[config.mk]
export PLATFORM = asap7
export DESIGN_NAME = fibo_stream_scheduler
export DESIGN_NICKNAME = d
export VERILOG_FILES = /design/src/rtl/fibo_sched_pkg.sv /design/src/rtl/rr_arbiter.sv /design/src/rtl/fibo_stream_scheduler.sv
export SDC_FILE = /design/constraint.sdc
export NUM_CORES = 1
export LEC_CHECK = 0
export ABC_AREA = 1
export BUFFER_PORTS_ARGS = -buffer_cell BUFx2_ASAP7_75t_R
export CORE_ASPECT_RATIO = 0.75
export CORE_UTILIZATION = 50
export CORNER = BC
export DETAILED_ROUTE_END_ITERATION = 16
export PLACE_DENSITY = 0.69
export SLEW_MARGIN = 0
export SYNTH_ARGS = -nofsm -noshare
export SYNTH_HDL_FRONTEND = slang
export SYNTH_SLANG_ARGS = --single-unit
[constraint.sdc]
# times in ps, capacitances in fF
create_clock -name clk -period 480 [get_ports clk]
set_input_delay 24 -clock clk [delete_from_list [all_inputs] [get_ports clk]]
set_output_delay 24 -clock clk [all_outputs]
set_load 5 [all_outputs]
[src/rtl/fibo_sched_pkg.sv]
// rtl/fibo_sched_pkg.sv - shared defaults, context type and id-width helper for the Fibonacci stream scheduler
package fibo_sched_pkg;

  localparam int NREQ_DEF   = 4;
  localparam int W_DEF      = 8;
  localparam int SEED_A_DEF = 0;
  localparam int SEED_B_DEF = 1;

  typedef struct packed {
    logic [W_DEF-1:0] a;
    logic [W_DEF-1:0] b;
  } fibo_ctx_t;

  // A single requester still needs a one-bit id field.
  function automatic int id_width(input int n);
    return (n < 2) ? 1 : $clog2(n);
  endfunction

endpackage

[src/rtl/rr_arbiter.sv]
// rtl/rr_arbiter.sv - round-robin arbiter with registered last-grant pointer, priority starts after last winner
module rr_arbiter
  import fibo_sched_pkg::*;
#(
  parameter  int N  = 4,
  localparam int IW = id_width(N)
) (
  input  logic          clk,
  input  logic          rst,
  input  logic          en,
  input  logic [N-1:0]  elig,
  output logic [N-1:0]  grant,
  output logic [IW-1:0] idx
);

  logic [IW-1:0] last_q, last_d;
  logic [IW-1:0] cand;
  logic          found;

  always_comb begin
    grant  = '0;
    idx    = '0;
    cand   = '0;
    found  = 1'b0;
    last_d = last_q;
    for (int k = 1; k <= N; k++) begin
      cand = IW'((int'(last_q) + k) % N);
      if (!found && elig[cand]) begin
        found = 1'b1;
        idx   = cand;
      end
    end
    if (en && found) begin
      grant[idx] = 1'b1;
      last_d     = idx;
    end
  end

  always_ff @(posedge clk or posedge rst) begin
    if (rst) begin
      last_q <= IW'(N - 1);
    end else begin
      last_q <= last_d;
    end
  end

endmodule

[src/rtl/fibo_stream_scheduler.sv]
// rtl/fibo_stream_scheduler.sv - per-requester Fibonacci contexts sharing one adder behind a round-robin valid/ready output
module fibo_stream_scheduler
  import fibo_sched_pkg::*;
#(
  parameter  int          NREQ   = NREQ_DEF,
  parameter  int          W      = W_DEF,
  parameter  int unsigned SEED_A = SEED_A_DEF,
  parameter  int unsigned SEED_B = SEED_B_DEF,
  localparam int          IW     = id_width(NREQ)
) (
  input  logic            clk,
  input  logic            rst,
  input  logic [NREQ-1:0] req,
  input  logic [NREQ-1:0] clr,
  output logic [NREQ-1:0] grant,
  output logic            out_valid,
  input  logic            out_ready,
  output logic [W-1:0]    out_data,
  output logic [IW-1:0]   out_id
);

  typedef struct packed {
    logic [W-1:0] a;
    logic [W-1:0] b;
  } ctx_t;

  localparam ctx_t CTX_SEED = '{a: W'(SEED_A), b: W'(SEED_B)};

  ctx_t            ctx_q [NREQ];
  ctx_t            ctx_d [NREQ];
  logic            out_valid_q, out_valid_d;
  logic [W-1:0]    out_data_q, out_data_d;
  logic [IW-1:0]   out_id_q, out_id_d;

  logic            load;
  logic [NREQ-1:0] elig;
  logic [NREQ-1:0] arb_grant;
  logic [IW-1:0]   win;
  logic [W-1:0]    sum;

  // out_ready reaches only the load decision and grant, never the output registers' data path.
  assign load = !out_valid_q || out_ready;
  assign elig = req & ~clr;

  rr_arbiter #(.N(NREQ)) u_arb (
    .clk   (clk),
    .rst   (rst),
    .en    (load),
    .elig  (elig),
    .grant (arb_grant),
    .idx   (win)
  );

  assign grant = arb_grant;
  assign sum   = ctx_q[win].a + ctx_q[win].b;

  always_comb begin
    ctx_d       = ctx_q;
    out_valid_d = out_valid_q;
    out_data_d  = out_data_q;
    out_id_d    = out_id_q;
    if (load) begin
      if (|arb_grant) begin
        out_valid_d    = 1'b1;
        out_data_d     = ctx_q[win].a;
        out_id_d       = win;
        ctx_d[win].a   = ctx_q[win].b;
        ctx_d[win].b   = sum;
      end else begin
        out_valid_d = 1'b0;
      end
    end
    // A cleared requester is excluded from elig, so clear never collides with an advance.
    for (int i = 0; i < NREQ; i++) begin
      if (clr[i]) begin
        ctx_d[i] = CTX_SEED;
      end
    end
  end

  always_ff @(posedge clk or posedge rst) begin
    if (rst) begin
      for (int i = 0; i < NREQ; i++) begin
        ctx_q[i] <= CTX_SEED;
      end
      out_valid_q <= 1'b0;
      out_data_q  <= '0;
      out_id_q    <= '0;
    end else begin
      ctx_q       <= ctx_d;
      out_valid_q <= out_valid_d;
      out_data_q  <= out_data_d;
      out_id_q    <= out_id_d;
    end
  end

  assign out_valid = out_valid_q;
  assign out_data  = out_data_q;
  assign out_id    = out_id_q;

endmodule
# Yosys cells after proc, flatten, opt, wreduce, memory -nomap -nowiden
# Cells that the tools add are included.
[word_totals] in_bits=11 regBits=77
[op_classes] n_bitwise=3 reduce_logical=25 add_sub_neg=5 magnitude_cmp=8 n_mux=35
[ops] op="64-bit bitwise mux" count=2
[ops] op="64-bit two-way mux" count=2
[ops] op="16-bit two-way mux" count=7
[ops] op="16-bit demux with 2-bit select" count=2
[ops] op="16-bit binary-select mux with 2-bit select" count=1
[ops] op="2-bit nonzero test" count=8
[ops] op="2-bit by 3-bit < comparator with 1-bit output (second input constant)" count=5
[ops] op="1-bit two-way mux" count=10
[ops] op="2-bit AND reduction" count=5
[ops] op="8-bit adder" count=1
[ops] op="1-bit binary-select mux with 2-bit select" count=4
[ops] op="2-bit two-way mux" count=4
[ops] op="8-bit two-way mux" count=1
[ops] op="1-bit logical AND" count=6
[ops] op="2-bit by 1-bit adder with 2-bit output (second input constant)" count=2
[ops] op="2-bit adder (second input constant)" count=2
[ops] op="4-bit AND" count=1
[ops] op="1-bit zero test" count=4
[ops] op="4-bit two-way mux" count=1
[ops] op="4-bit NOT" count=1
[ops] op="4-bit OR reduction" count=1
[ops] op="3-bit >= comparator (second input constant)" count=1
[ops] op="3-bit by 1-bit < comparator with 1-bit output (second input constant)" count=1
[ops] op="2-bit NOT with 3-bit output" count=1
[ops] op="3 further kinds" count=3

# Logic depth before layout (Yosys ltp)
# Gate-level depths: netlist of run 1.
[logic_depth] depth_word=24 depth_mapped=21 ltp_nobuf=18

# Hierarchy
# From an unflattened synthesis of run 1, not the netlist that was laid out.
[hier_totals] cells_unflattened=536 area_unflattened_um2=73.877
[by_module_without_submodules] module="fibo_stream_scheduler" instances=1 cells_each=459 area_per_inst_um2=65.989 seq_area_each_um2=28.431
[by_module_without_submodules] module="rr_arbiter" instances=1 cells_each=77 area_per_inst_um2=7.888 seq_area_each_um2=0.758

# Worst setup path after synthesis of run 1
# Ideal clock, no wire load.
[synth_path] kind="register -> register" start="register u_arb.last_q[0]" end="register ctx_q[52] in the netlist's numbering" setup_slack_ps=109.0 setup_ps=15.5 path_stages_with_launch=19 arrival_ps=355.5 period_less_slack_ps=371.0 required_time_ps=464.5 path_cell_list="DFFASRHQNx1 -> BUFx6f -> XNOR2x1 -> AOI21x1 -> NOR2x1 -> NOR2x2 -> INVx2 -> NAND2x2 -> BUFx3 -> AOI21x1 -> OAI21x1 -> NAND2x1 -> NAND2x1 -> INVx2 -> FAx1 -> INVx1 -> AO21x1 -> XOR2x2 -> OAI21x1"
[synth_via] elab_chain_len=22 elab_cells_between_ends=52 classes_between="add/sub: 5; order compare: 4; mux: 30; bitwise: 1; reduce/logical: 12"
[synth_lines] item="start: declaration" line_no="rr_arbiter.sv:16" source="logic [IW-1:0] last_q, last_d;"
[synth_lines] item="start signal: assignment" line_no="rr_arbiter.sv:41" source="last_q <= IW'(N - 1);"
[synth_lines] item="start signal: assignment" line_no="rr_arbiter.sv:43" source="last_q <= last_d;"
[synth_lines] item="2-bit by 1-bit adder with 2-bit output" line_no="rr_arbiter.sv:27" source="cand = IW'((int'(last_q) + k) % N);"
[synth_lines] item="1-bit binary-select mux with 2-bit select" line_no="rr_arbiter.sv:28" source="if (!found && elig[cand]) begin"
[synth_lines] item="1-bit two-way mux (not written as such)" line_no="rr_arbiter.sv:28"
[synth_lines] item="1-bit two-way mux" line_no="rr_arbiter.sv:28"
[synth_lines] item="1-bit zero test" line_no="rr_arbiter.sv:28"
[synth_lines] item="1-bit logical AND" line_no="rr_arbiter.sv:28"
[synth_lines] item="1-bit two-way mux" line_no="rr_arbiter.sv:28"
[synth_lines] item="1-bit zero test" line_no="rr_arbiter.sv:28"
[synth_lines] item="(+6 left out)"
[synth_lines] item="16-bit binary-select mux with 2-bit select, or another cell as far along" line_no="fibo_stream_scheduler.sv:55" source="assign sum = ctx_q[win].a + ctx_q[win].b;"
[synth_lines] item="16-bit two-way mux (not written as such) / 1-bit logical AND (equally long branches)" line_no="fibo_stream_scheduler.sv:55, fibo_stream_scheduler.sv:68"
[synth_lines] item="16-bit two-way mux (not written as such) / 8-bit two-way mux (equally long branches)" line_no="fibo_stream_scheduler.sv:55, fibo_stream_scheduler.sv:68"
[synth_lines] item="8-bit adder / 16-bit demux with 2-bit select (equally long branches)" line_no="fibo_stream_scheduler.sv:55, fibo_stream_scheduler.sv:68"
[synth_lines] item="64-bit bitwise mux" line_no="fibo_stream_scheduler.sv:68" source="ctx_d[win].b = sum;"
[synth_lines] item="64-bit two-way mux" line_no="fibo_stream_scheduler.sv:63" source="if (|arb_grant) begin"
[synth_lines] item="64-bit two-way mux" line_no="fibo_stream_scheduler.sv:62" source="if (load) begin"
[synth_lines] item="16-bit two-way mux" line_no="fibo_stream_scheduler.sv:75" source="if (clr[i]) begin"
[synth_lines] item="end signal: assignment" line_no="fibo_stream_scheduler.sv:90" source="ctx_q <= ctx_d;"
[synth_lines] item="end: declaration" line_no="fibo_stream_scheduler.sv:29" source="ctx_t ctx_q [NREQ];"
# Several ways; a longest one is shown, not always the timed one. The select of a mux whose other input is x is not followed.
# A chain may end at the register's enable or synchronous reset.

# Final worst setup path of run 1
[layout_path] start="register u_arb.last_q[0]" end="register ctx_q[39] in the netlist's numbering"
# The elaborated chain is that of the path after synthesis.

==> results.py, run 1 <==
metrics = {
    "sta": {
        "finalHoldViolCount": 0,
        "min_period_over_period_pct": 95.6,
        "tns_ps": 0,
        "relSlewSlack_pct": 35.8,
        "rsz0062_at_grt": "false",
        "skew_ps": 4.13,
        "hold_ws_ps": 2.74,
        "setup_violations": 0,
        "timing.fmax_ghz": 2.18,
        "drv_slew": 0,
        "fin_crit_ps": 459,
        "setup_slack_ps": 21.0,
        "tightest_slew_ps": 205,
    },
    "synth": {
        "ys_seq_elements": 77,
        "syn_inst": 582,
        "netlist-cell-type-count": 34,
        "synth_top_flop_cell": "DFFASRHQNx1",
        "synth_commonest_cells": "INVx1, AOI21x1, DFFASRHQNx1, OAI21x1, NAND2x1",
        "ys_warn_count": 1,
        "synth_seq_area_share_pct": 37.4,
        "yosysMostFrequentCell": "INVx1",
        "synth-async-reset-ratio_pct": 100,
        "yosys-top-cells-area": "DFFASRHQNx1, AOI21x1, OAI21x1, INVx1, NAND2x1",
        "synth_area_per_cell_um2": 0.134,
        "syn_area_um2": 78.0,
        "synth.top_cell.area_share_pct": 37.4,
        "synth_top_cell_by_area": "DFFASRHQNx1",
    },
    "detailed_routing": {
        "drc": 0,
        "routed_wl_um": 1660,
        "num_vias": 5489,
        "viasPerCell": 7.22,
        "detail_route.first_pass.iterations": 4,
        "drtIter0Drc": 107,
        "ant_nets": 0,
        "wl_per_cell_um": 2.19,
    },
    "global_routing": {
        "grt_pass1_vias": 4794,
        "grt_use_m2_pct": 27.8,
        "gr-total-overflow": 0,
        "grt_max_degree": 47,
        "grt-busiest-layer": "M2",
        "grt.total_usage_pct": 10.0,
        "grtUsagem3_pct": 17.3,
        "grtUsagem4_pct": 3.08,
        "grt_first_pass_wirelength_um": 2650,
    },
    "critical_path": {
        "crit_fanout": 29,
        "crit_start": "u_arb.last_q[0]",
        "cp-start-kind": "flop",
        "crit_required_ps": 515,
        "cp.arrival_ps": 494,
        "critical_path.endpoint": "ctx_q[39]",
        "r2r-start": "u_arb.last_q[0]",
        "reg2reg_to": "ctx_q[39]",
        "path_class": "reg -> reg",
        "r2r_cells": 13,
        "r2r_setup_slack_ps": 21,
        "endpoint_kind": "flop",
    },
    "pwr": {
        "power_frac_clock_pct": 12.1,
        "p_int_w": 0.000490,
        "p_sw_share_pct": 64.7,
        "power_frac_comb_pct": 72.5,
        "p_per_area_mw_per_mm2": 16300,
        "cellLeakagePower_nw": 41.2,
        "p_sw_w": 0.000897,
        "peakVddDrop_v": 0.0111,
        "seqPwrFrac_pct": 15.3,
    },
    "floorplan": {
        "die_h_um": 12.8,
        "die_area_um2": 211,
        "start_util_pct": 51.6,
        "core.rowCount": 39,
        "io_pins": 26,
        "core_um2": 151,
        "die_w_um": 16.4,
    },
    "worst_hold_path": {
        "hp-class": "in -> reg",
    },
    "cts": {
        "numCtsBuffers": 9,
        "insertion_delay_ps": 49,
        "tritoncts": "built",
        "clockBufferDepth": 2,
        "clock-sinks": 77,
        "cts-root-buf": "BUFx4",
        "clkSlewWorstSetupHoldPaths_ps": 20,
        "h-tree-depth": 3,
    },
    "cells_and_area": {
        "fin_nets": 689,
        "multi_input_area_um2": 41.1,
        "fill_cells": 832,
        "drive_gt1_share_pct": 15.2,
        "syn_to_final_growth_pct": 8.85,
        "final_core_util_pct": 56.2,
        "seqCellArea_um2": 29.2,
        "diodes": 0,
    },
    "placement": {
        "dp_hpwl_um": 1260,
        "routabilityCongestion": 0.582,
        "port_buffers": 25,
        "dp_slack_ps": 21.2,
    },
    "job": {
        "drv_cap": 0,
    },
    "run_status": {
        "status": "complete, no violations",
    },
}
worst max-delay path, stage by stage (launching register included):
cell         delay, ps
DFFASRHQNx1         51
BUFx3               30
AOI21x1             24
OAI21x1             12
NAND2x2             25
OAI21x1             15
NAND2x2             57
NAND2x2             23
NAND2x1             32
NOR2x2              24
NOR2x1              50
INVx1               48
OR2x2               30
NAND2x1              9
repair_timing:
action                     CTS  global route
hold buffers                 1             0
setup buffers                0             0
hold endpoints to repair     1             0
setup endpoints to repair    0             6
gates resized for setup      0             1
cell families after synthesis:
family	count (synthesis)	synth area share, %
AOI/OAI and AO/OA	214	30.9
xor gates and xnor gates	17	3.53
adders and majority gates	1	0.262
buffers and inverters	130	9.94
DFF	77	37.4
other	1	0.0560
and+or+nand+nor	142	17.9
power by group through the flow:
stage,Clock [W],Combinational [W],Sequential [W]
3_3_place_gp,0,0.000995,0.000217
6_report,0.000169,0.00101,0.000213
4_1_cts,0.000170,0.00100,0.000212
3_5_place_dp,0,0.00100,0.000217
2_1_floorplan,0,0.000977,0.000213
5_1_grt,0.000176,0.00105,0.000214
routing by layer:
layer	up-vias	part of all wire, %	routed length [um]
M1	2014	-	-
M2	3124	43	720
M3	324	44	733
M4	27	11	188
M5	0	1.1	18
M6	0	0	0
M7	-	0	0
cells in the final DEF (no fill, tap or decap), types with 9 or more instances in the layout:
master	Yosys	final
NOR2x1	31	30
NAND2x1	48	48
AO21x1	39	39
AO32x1	15	15
BUFx2	10	27
INVx1	101	100
AND3x1	22	22
NAND2x2	15	15
BUFx4	0	9
TIEHIx1	1	77
OAI21x1	71	71
AOI21x1	77	77
DFFASRHQNx1	77	77
XOR2x2	9	9
state kept, by name (all words and copies together), names as in the netlist:
name and count:
out_data 8, ctx_q 64, out_valid 1, u_arb.last_q 2
out_id 2
worst min path at each step:
| stage | from | end | slack, ps | depth (start not counted) |
|---|---|---|---|---|
| final | out_ready | out_valid | 3 | 4 |
| after global routing | out_ready | out_valid | 3 | 4 |
| after CTS | out_ready | out_valid | 2 | 4 |
| after detailed placement | ctx_q[57] | ctx_q[57] | 40 | 1 |
| after global placement | ctx_q[40] | ctx_q[40] | 40 | 1 |
| after floorplan | out_ready | out_valid | 31 | 2 |
metrics by stage:
step	instances	area, um^2	power, W
after global placement	743	83.1	0.00121
final	760	85.0	0.00139
after CTS	760	84.9	0.00138
after detailed placement	743	83.1	0.00122
after global routing	760	85.0	0.00144
after floorplan	658	81.4	0.00119
area by class of cell:
class                   instances  area share, %
repair buffers                 32           2.92
well taps                      78           2.68
clock inverters                 4          0.429
flip-flops and latches         77           34.4
inverters                     106           5.61
clock buffers                  12           1.65
tie cells                      77           3.96
multi-input cells             374           48.4
(Power assumes the default switching activity.)
==> run 2: changes to the inputs <==
--- a/config.mk
+++ b/config.mk
@@ -5,13 +5,13 @@
 export SDC_FILE = /design/constraint.sdc
 export NUM_CORES = 1
 export LEC_CHECK = 0
-export ABC_AREA = 1
 export BUFFER_PORTS_ARGS = -buffer_cell BUFx2_ASAP7_75t_R
 export CORE_ASPECT_RATIO = 0.75
 export CORE_UTILIZATION = 50
 export CORNER = BC
 export DETAILED_ROUTE_END_ITERATION = 16
 export PLACE_DENSITY = 0.69
+export RECOVER_POWER = 25
 export SLEW_MARGIN = 0
 export SYNTH_ARGS = -nofsm -noshare
 export SYNTH_HDL_FRONTEND = slang
==> constraint.sdc (replaced) <==
# times in ps, capacitances in fF
create_clock -name clk -period 470 [get_ports clk]
set_input_delay 23.5 -clock clk [delete_from_list [all_inputs] [get_ports clk]]
set_output_delay 23.5 -clock clk [all_outputs]
set_load 5 [all_outputs]
==> results.py, run 2 <==
metrics = {
    "critical_path": {
        "reg2reg_to": "ctx_q[6]",
        "crit_fanout": 37,
        "endpoint_kind": "primary output",
        "cp-start-kind": "flop",
        "crit_top_cell": "INVx1",
        "cp_slowest_stage_delay_ps": 68,
        "r2r-start": "u_arb.last_q[1]",
        "r2r_cells": 14,
        "cp_slowest_cell": "OR3x4",
        "crit_required_ps": 447,
        "path_cells": "INVx1, OR3x1, AO21x2, AO221x2, OR3x4, INVx1, BUFx2",
        "r2r_setup_slack_ps": 64,
        "cp.arrival_ps": 394,
        "path_class": "reg -> out",
    },
    "cells_and_area": {
        "fill_cells": 761,
        "mostFrequentLayoutCells": "DFFASRHQNx1, TIEHIx1, OAI21x1, OR3x1, AND2x2",
        "layoutNonFillerInstCount": 655,
        "stdcell_area_um2": 77.1,
        "top_register": "ctx_q",
        "largest_register_ffs": 64,
        "diodes": 0,
        "drive_gt1_share_pct": 29.4,
        "fin_nets": 588,
        "syn_to_final_growth_pct": 9.28,
    },
    "cts": {
        "tritoncts": "built",
        "insertion_delay_ps": 49,
        "cts_hold_buf": 2,
        "clkSlewWorstSetupHoldPaths_ps": 18,
        "cts_setup_buffers": 0,
        "cts-root-buf": "BUFx4",
        "clockBufferDepth": 2,
        "h-tree-depth": 3,
        "clock-sinks": 77,
        "numCtsBuffers": 9,
        "cts_resized": 0,
    },
    "synth": {
        "synth_seq_area_share_pct": 41.4,
        "yosysMostFrequentCell": "DFFASRHQNx1",
        "syn_area_um2": 70.5,
        "synth_top_flop_cell": "DFFASRHQNx1",
        "synth_top_cell_by_area": "DFFASRHQNx1",
        "syn_inst": 485,
        "netlist-cell-type-count": 44,
        "synth_area_per_cell_um2": 0.145,
        "synth-async-reset-ratio_pct": 100,
        "ys_warn_count": 1,
        "synth.top_cell.area_share_pct": 41.4,
        "ys_seq_elements": 77,
        "synth_commonest_cells": "DFFASRHQNx1, OAI21x1, OR3x1, AND2x2, INVx1",
        "yosys-top-cells-area": "DFFASRHQNx1, OAI21x1, OR3x1, AND2x2, OA21x2",
    },
    "global_routing": {
        "grt.total_usage_pct": 10.2,
        "grt_max_degree": 54,
        "grt_pass1_vias": 4300,
        "grt_first_pass_wirelength_um": 2420,
        "gr-total-overflow": 0,
    },
    "sta": {
        "finalHoldViolCount": 0,
        "skew_ps": 3.65,
        "tightest_slew_ps": 372,
        "rsz0062_at_grt": "false",
        "drv_slew": 54,
        "tns_ps": 0,
        "min_period_over_period_pct": 88.9,
        "setup_slack_ps": 52.3,
        "setup_violations": 0,
        "fin_crit_ps": 418,
        "timing.fmax_ghz": 2.39,
        "relSlewSlack_pct": -16.2,
    },
    "pwr": {
        "cellLeakagePower_nw": 39.0,
        "p_per_area_mw_per_mm2": 12100,
        "peakVddDrop_v": 0.00275,
    },
    "floorplan": {
        "io_pins": 26,
        "die_area_um2": 193,
        "core_um2": 136,
        "start_util_pct": 51.7,
        "die_h_um": 12.3,
        "core.rowCount": 37,
        "die_w_um": 15.7,
    },
    "placement": {
        "dp_slack_ps": 66.5,
        "port_buffers": 25,
        "routabilityCongestion": 0.578,
        "dpl-instance-area_um2": 75.0,
        "placed_cells": 637,
        "dp_hpwl_um": 1150,
    },
    "worst_hold_path": {
        "min_to": "ctx_q[0]",
        "holdPathStages": 2,
        "hp-start": "clr[3]",
        "hp-class": "in -> reg",
    },
    "detailed_routing": {
        "drc": 0,
        "routed_wl_um": 1560,
        "detail_route.first_pass.iterations": 4,
        "num_vias": 4990,
        "wl_per_cell_um": 2.38,
        "viasPerCell": 7.62,
        "ant_nets": 0,
        "drtIter0Drc": 193,
    },
    "job": {
        "drv_cap": 1,
    },
    "run_status": {
        "status": "complete, but fails checks",
        "violations": "capacitance limit, slew limit",
    },
}
==> run 2: per-stage QoR <==
step	hold WS [ps]	utilization, %	total power, W
after floorplan	27.6	-	0.000696
after global placement	37.7	55.0	0.000748
after detailed placement	38.0	55.0	0.000751
after CTS	2.27	56.5	0.000930
after global routing	2.00	56.5	0.000963
final	4.33	56.5	0.000932
==> run 2: where the power goes <==
group / total (W) / leakage, nW / internal [W] / switching, W
sequential: 0.000283 / 8.29 / 0.000243 / 0.0000402
clock: 0.000181 / 1.53 / 0.0000935 / 0.0000878
combinational: 0.000467 / 29.1 / 0.000199 / 0.000269
total: 0.000932 / 39.0 / 0.000535 / 0.000397
==> run 2: how the worst max path moves through the flow <==
stage,start,end,cells past startpoint
6_report,u_arb.last_q[1],grant[0],7
5_1_grt,u_arb.last_q[1],grant[0],7
4_1_cts,u_arb.last_q[1],grant[2],9
3_5_place_dp,clr[0],ctx_q[22],15
3_3_place_gp,clr[0],ctx_q[6],15
2_1_floorplan,u_arb.last_q[1],ctx_q[38],17
==> run 2: routing by layer <==
layer / up-vias / routed length [um] / global-route usage (%)
M7: - / 0 / 0
M5: 0 / 18 / 1.88
M1: 1794 / - / -
M4: 25 / 214 / 3.75
M3: 354 / 668 / 17.0
M6: 0 / 0 / 0
M2: 2817 / 658 / 27.8
==> run 2: final cells by class <==
cell class	instances	area, um^2	area share [%]
clock buffer	14	1.75	2.27
clock inverter	2	0.160	0.208
inverter	43	1.98	2.57
multi-input combinational	336	36.0	46.7
sequential	77	29.2	37.9
tap	74	2.16	2.80
tie	77	3.37	4.37
timing repair buffer	32	2.46	3.20
==> run 2: logic make-up (layout without fill, tap and decap cells) <==
| logic type | count (synthesis) | after routing | share of synthesized area (%) |
|---|---|---|---|
| AO/OA/AOI/OAI | 134 | 134 | 23.2 |
| other | 1 | 77 | 0.0620 |
| AND/OR/NAND/NOR | 188 | 188 | 24.7 |
| XOR/XNOR | 10 | 10 | 2.32 |
| buffers and inverters | 71 | 91 | 7.50 |
| adder cells (fa/ha/maj) | 4 | 4 | 0.847 |
| flip-flops | 77 | 77 | 41.4 |
==> run 2: worst max-delay path: cells and delay by family (launching register included) <==
family | cells | cell delay [ps]
AO/OA/AOI/OAI | 2 | 72
buffers and inverters | 3 | 97
AND/OR/NAND/NOR | 2 | 91
flip-flops | 1 | 61
==> run 3: changes to the inputs <==
--- a/config.mk
+++ b/config.mk
@@ -6,7 +6,7 @@
 export NUM_CORES = 1
 export LEC_CHECK = 0
 export BUFFER_PORTS_ARGS = -buffer_cell BUFx2_ASAP7_75t_R
-export CORE_ASPECT_RATIO = 0.75
+export CORE_ASPECT_RATIO = 1.4
 export CORE_UTILIZATION = 50
 export CORNER = BC
 export DETAILED_ROUTE_END_ITERATION = 16
==> results.py, run 3 (synthesis results as in run 2) <==
metrics = {
    "sta": {
        "min_period_over_period_pct": 88.9,
        "skew_ps": 4.05,
        "tns_ps": 0,
        "relSlewSlack_pct": -13.6,
        "timing.fmax_ghz": 2.39,
        "finalHoldViolCount": 0,
        "tightest_slew_ps": 363,
        "drv_slew": 57,
        "rsz0062_at_grt": "false",
        "fin_crit_ps": 418,
        "setup_violations": 0,
    },
    "cells_and_area": {
        "syn_to_final_growth_pct": 9.92,
        "fin_nets": 589,
        "largest_register_ffs": 64,
        "top_register": "ctx_q",
        "diodes": 0,
        "drive_gt1_share_pct": 29.4,
        "fill_cells": 744,
        "mostFrequentLayoutCells": "DFFASRHQNx1, TIEHIx1, OAI21x1, OR3x1, AND2x2",
    },
    "cts": {
        "h-tree-depth": 3,
        "clockBufferDepth": 2,
        "cts_setup_buffers": 0,
        "insertion_delay_ps": 49,
        "cts-root-buf": "BUFx4",
        "numCtsBuffers": 9,
        "tritoncts": "built",
        "clock-sinks": 77,
        "clkSlewWorstSetupHoldPaths_ps": 19,
    },
    "placement": {
        "routabilityCongestion": 0.609,
        "port_buffers": 25,
        "dp_hpwl_um": 1140,
    },
    "critical_path": {
        "crit_fanout": 28,
        "r2r_cells": 13,
        "cp_top_family": "simple AND/OR/NAND/NOR gates",
        "crit_top_cell": "INVx1",
        "crit_required_ps": 505,
        "crit_buf_inv": 3,
        "path_cells": "INVx1, AO32x1, NAND3x1, NAND2x2, AND3x1, OR4x1, INVx1, FAx1, INVx1, MAJx2, AO221x1, AND4x1, OR3x1",
        "critical_path.endpoint": "ctx_q[6]",
        "r2r-start": "u_arb.last_q[1]",
        "reg2reg_to": "ctx_q[6]",
        "cp_slowest_stage_delay_ps": 61,
        "cp-start-kind": "flop",
        "crit_start": "u_arb.last_q[1]",
        "cp_slowest_cell": "DFFASRHQNx1",
        "cp_num_cells": 13,
        "endpoint_kind": "flop",
        "cp.arrival_ps": 453,
        "path_class": "reg -> reg",
        "r2r_setup_slack_ps": 52,
    },
    "floorplan": {
        "die_h_um": 16.1,
        "core_um2": 138,
        "die_area_um2": 193,
        "start_util_pct": 51.3,
        "core.rowCount": 51,
        "die_w_um": 12.0,
        "io_pins": 26,
    },
    "job": {
        "drv_cap": 1,
    },
    "pwr": {
        "cellLeakagePower_nw": 38.5,
        "p_sw_w": 0.000400,
        "seqPwrFrac_pct": 31.0,
        "total_power_w": 0.000908,
        "peakVddDrop_v": 0.00410,
        "p_int_w": 0.000508,
        "power_frac_clock_pct": 16.8,
        "p_per_area_mw_per_mm2": 11700,
        "p_sw_share_pct": 44.1,
        "power_frac_comb_pct": 52.3,
    },
    "detailed_routing": {
        "num_vias": 5026,
        "wl_per_cell_um": 2.24,
        "viasPerCell": 7.36,
        "ant_nets": 0,
        "drtIter0Drc": 126,
        "m2_length_um": 531,
        "wl_m4_um": 159,
        "detail_route.first_pass.iterations": 4,
        "drc": 0,
        "routed_wl_um": 1530,
        "m3_length_um": 769,
    },
    "worst_hold_path": {
        "holdPathStages": 2,
        "hp-class": "in -> reg",
    },
    "global_routing": {
        "grt_pass1_vias": 4362,
        "grt_first_pass_wirelength_um": 2400,
        "grt.total_usage_pct": 9.78,
        "grt_max_degree": 57,
        "gr-total-overflow": 0,
    },
    "run_status": {
        "violations": "capacitance limit, slew limit",
        "status": "complete, but fails checks",
    },
}
[run 3: what timing repair did]
item / CTS / global route
hold buffers: 2 / 0
endpoints found under the hold margin: 2 / 0
gates resized for setup: 0 / 0
[run 3: per-layer routing]
metal	vias to the layer above	GRT usage [%]	share of wire (%)
M7	-	0	0
M6	0	0	0
M5	0	3.84	4.6
M4	38	1.88	10
M3	365	19.5	50
M2	2829	22.7	35
M1	1794	-	-
[run 3: power groups by stage]
stage	sequential, W	clock (W)	combinational [W]
3_3_place_gp	0.000285	0	0.000469
5_1_grt	0.000284	0.000161	0.000493
6_report	0.000281	0.000152	0.000475
2_1_floorplan	0.000280	0	0.000416
3_5_place_dp	0.000286	0	0.000470
4_1_cts	0.000281	0.000154	0.000473
[run 3: area by class of cell]
class	count	area, um^2	share of cell area, %
inverter	43	1.98	2.56
tie	77	3.37	4.34
sequential	77	29.2	37.6
tap	102	2.97	3.84
multi-input combinational	336	36.0	46.4
clock buffer	10	1.09	1.41
clock inverter	5	0.423	0.545
timing repair buffer	33	2.49	3.22
[run 3: stage by stage]
stage / hold slack (ps) / instances / instance area (um^2) / setup slack (ps) / utilization, %
5_1_grt: 2.35 / 683 / 77.5 / 40.2 / 56.4
6_report: 2.98 / 683 / 77.5 / 52.0 / 56.4
3_5_place_dp: 37.5 / 666 / 75.9 / 62.1 / 55.2
2_1_floorplan: 27.6 / 561 / 73.9 / 114 / -
3_3_place_gp: 37.6 / 666 / 75.9 / 68.7 / 55.2
4_1_cts: 1.52 / 683 / 77.6 / 57.5 / 56.4
[run 3: worst min path at each step]
stage,from,end,slack [ps]
floorplan,clr[0],ctx_q[63],28
global placement,ctx_q[25],ctx_q[25],38
detailed placement,ctx_q[25],ctx_q[25],37
CTS,clr[2],ctx_q[16],2
global route,clr[2],ctx_q[16],2
finish,clr[2],ctx_q[16],3
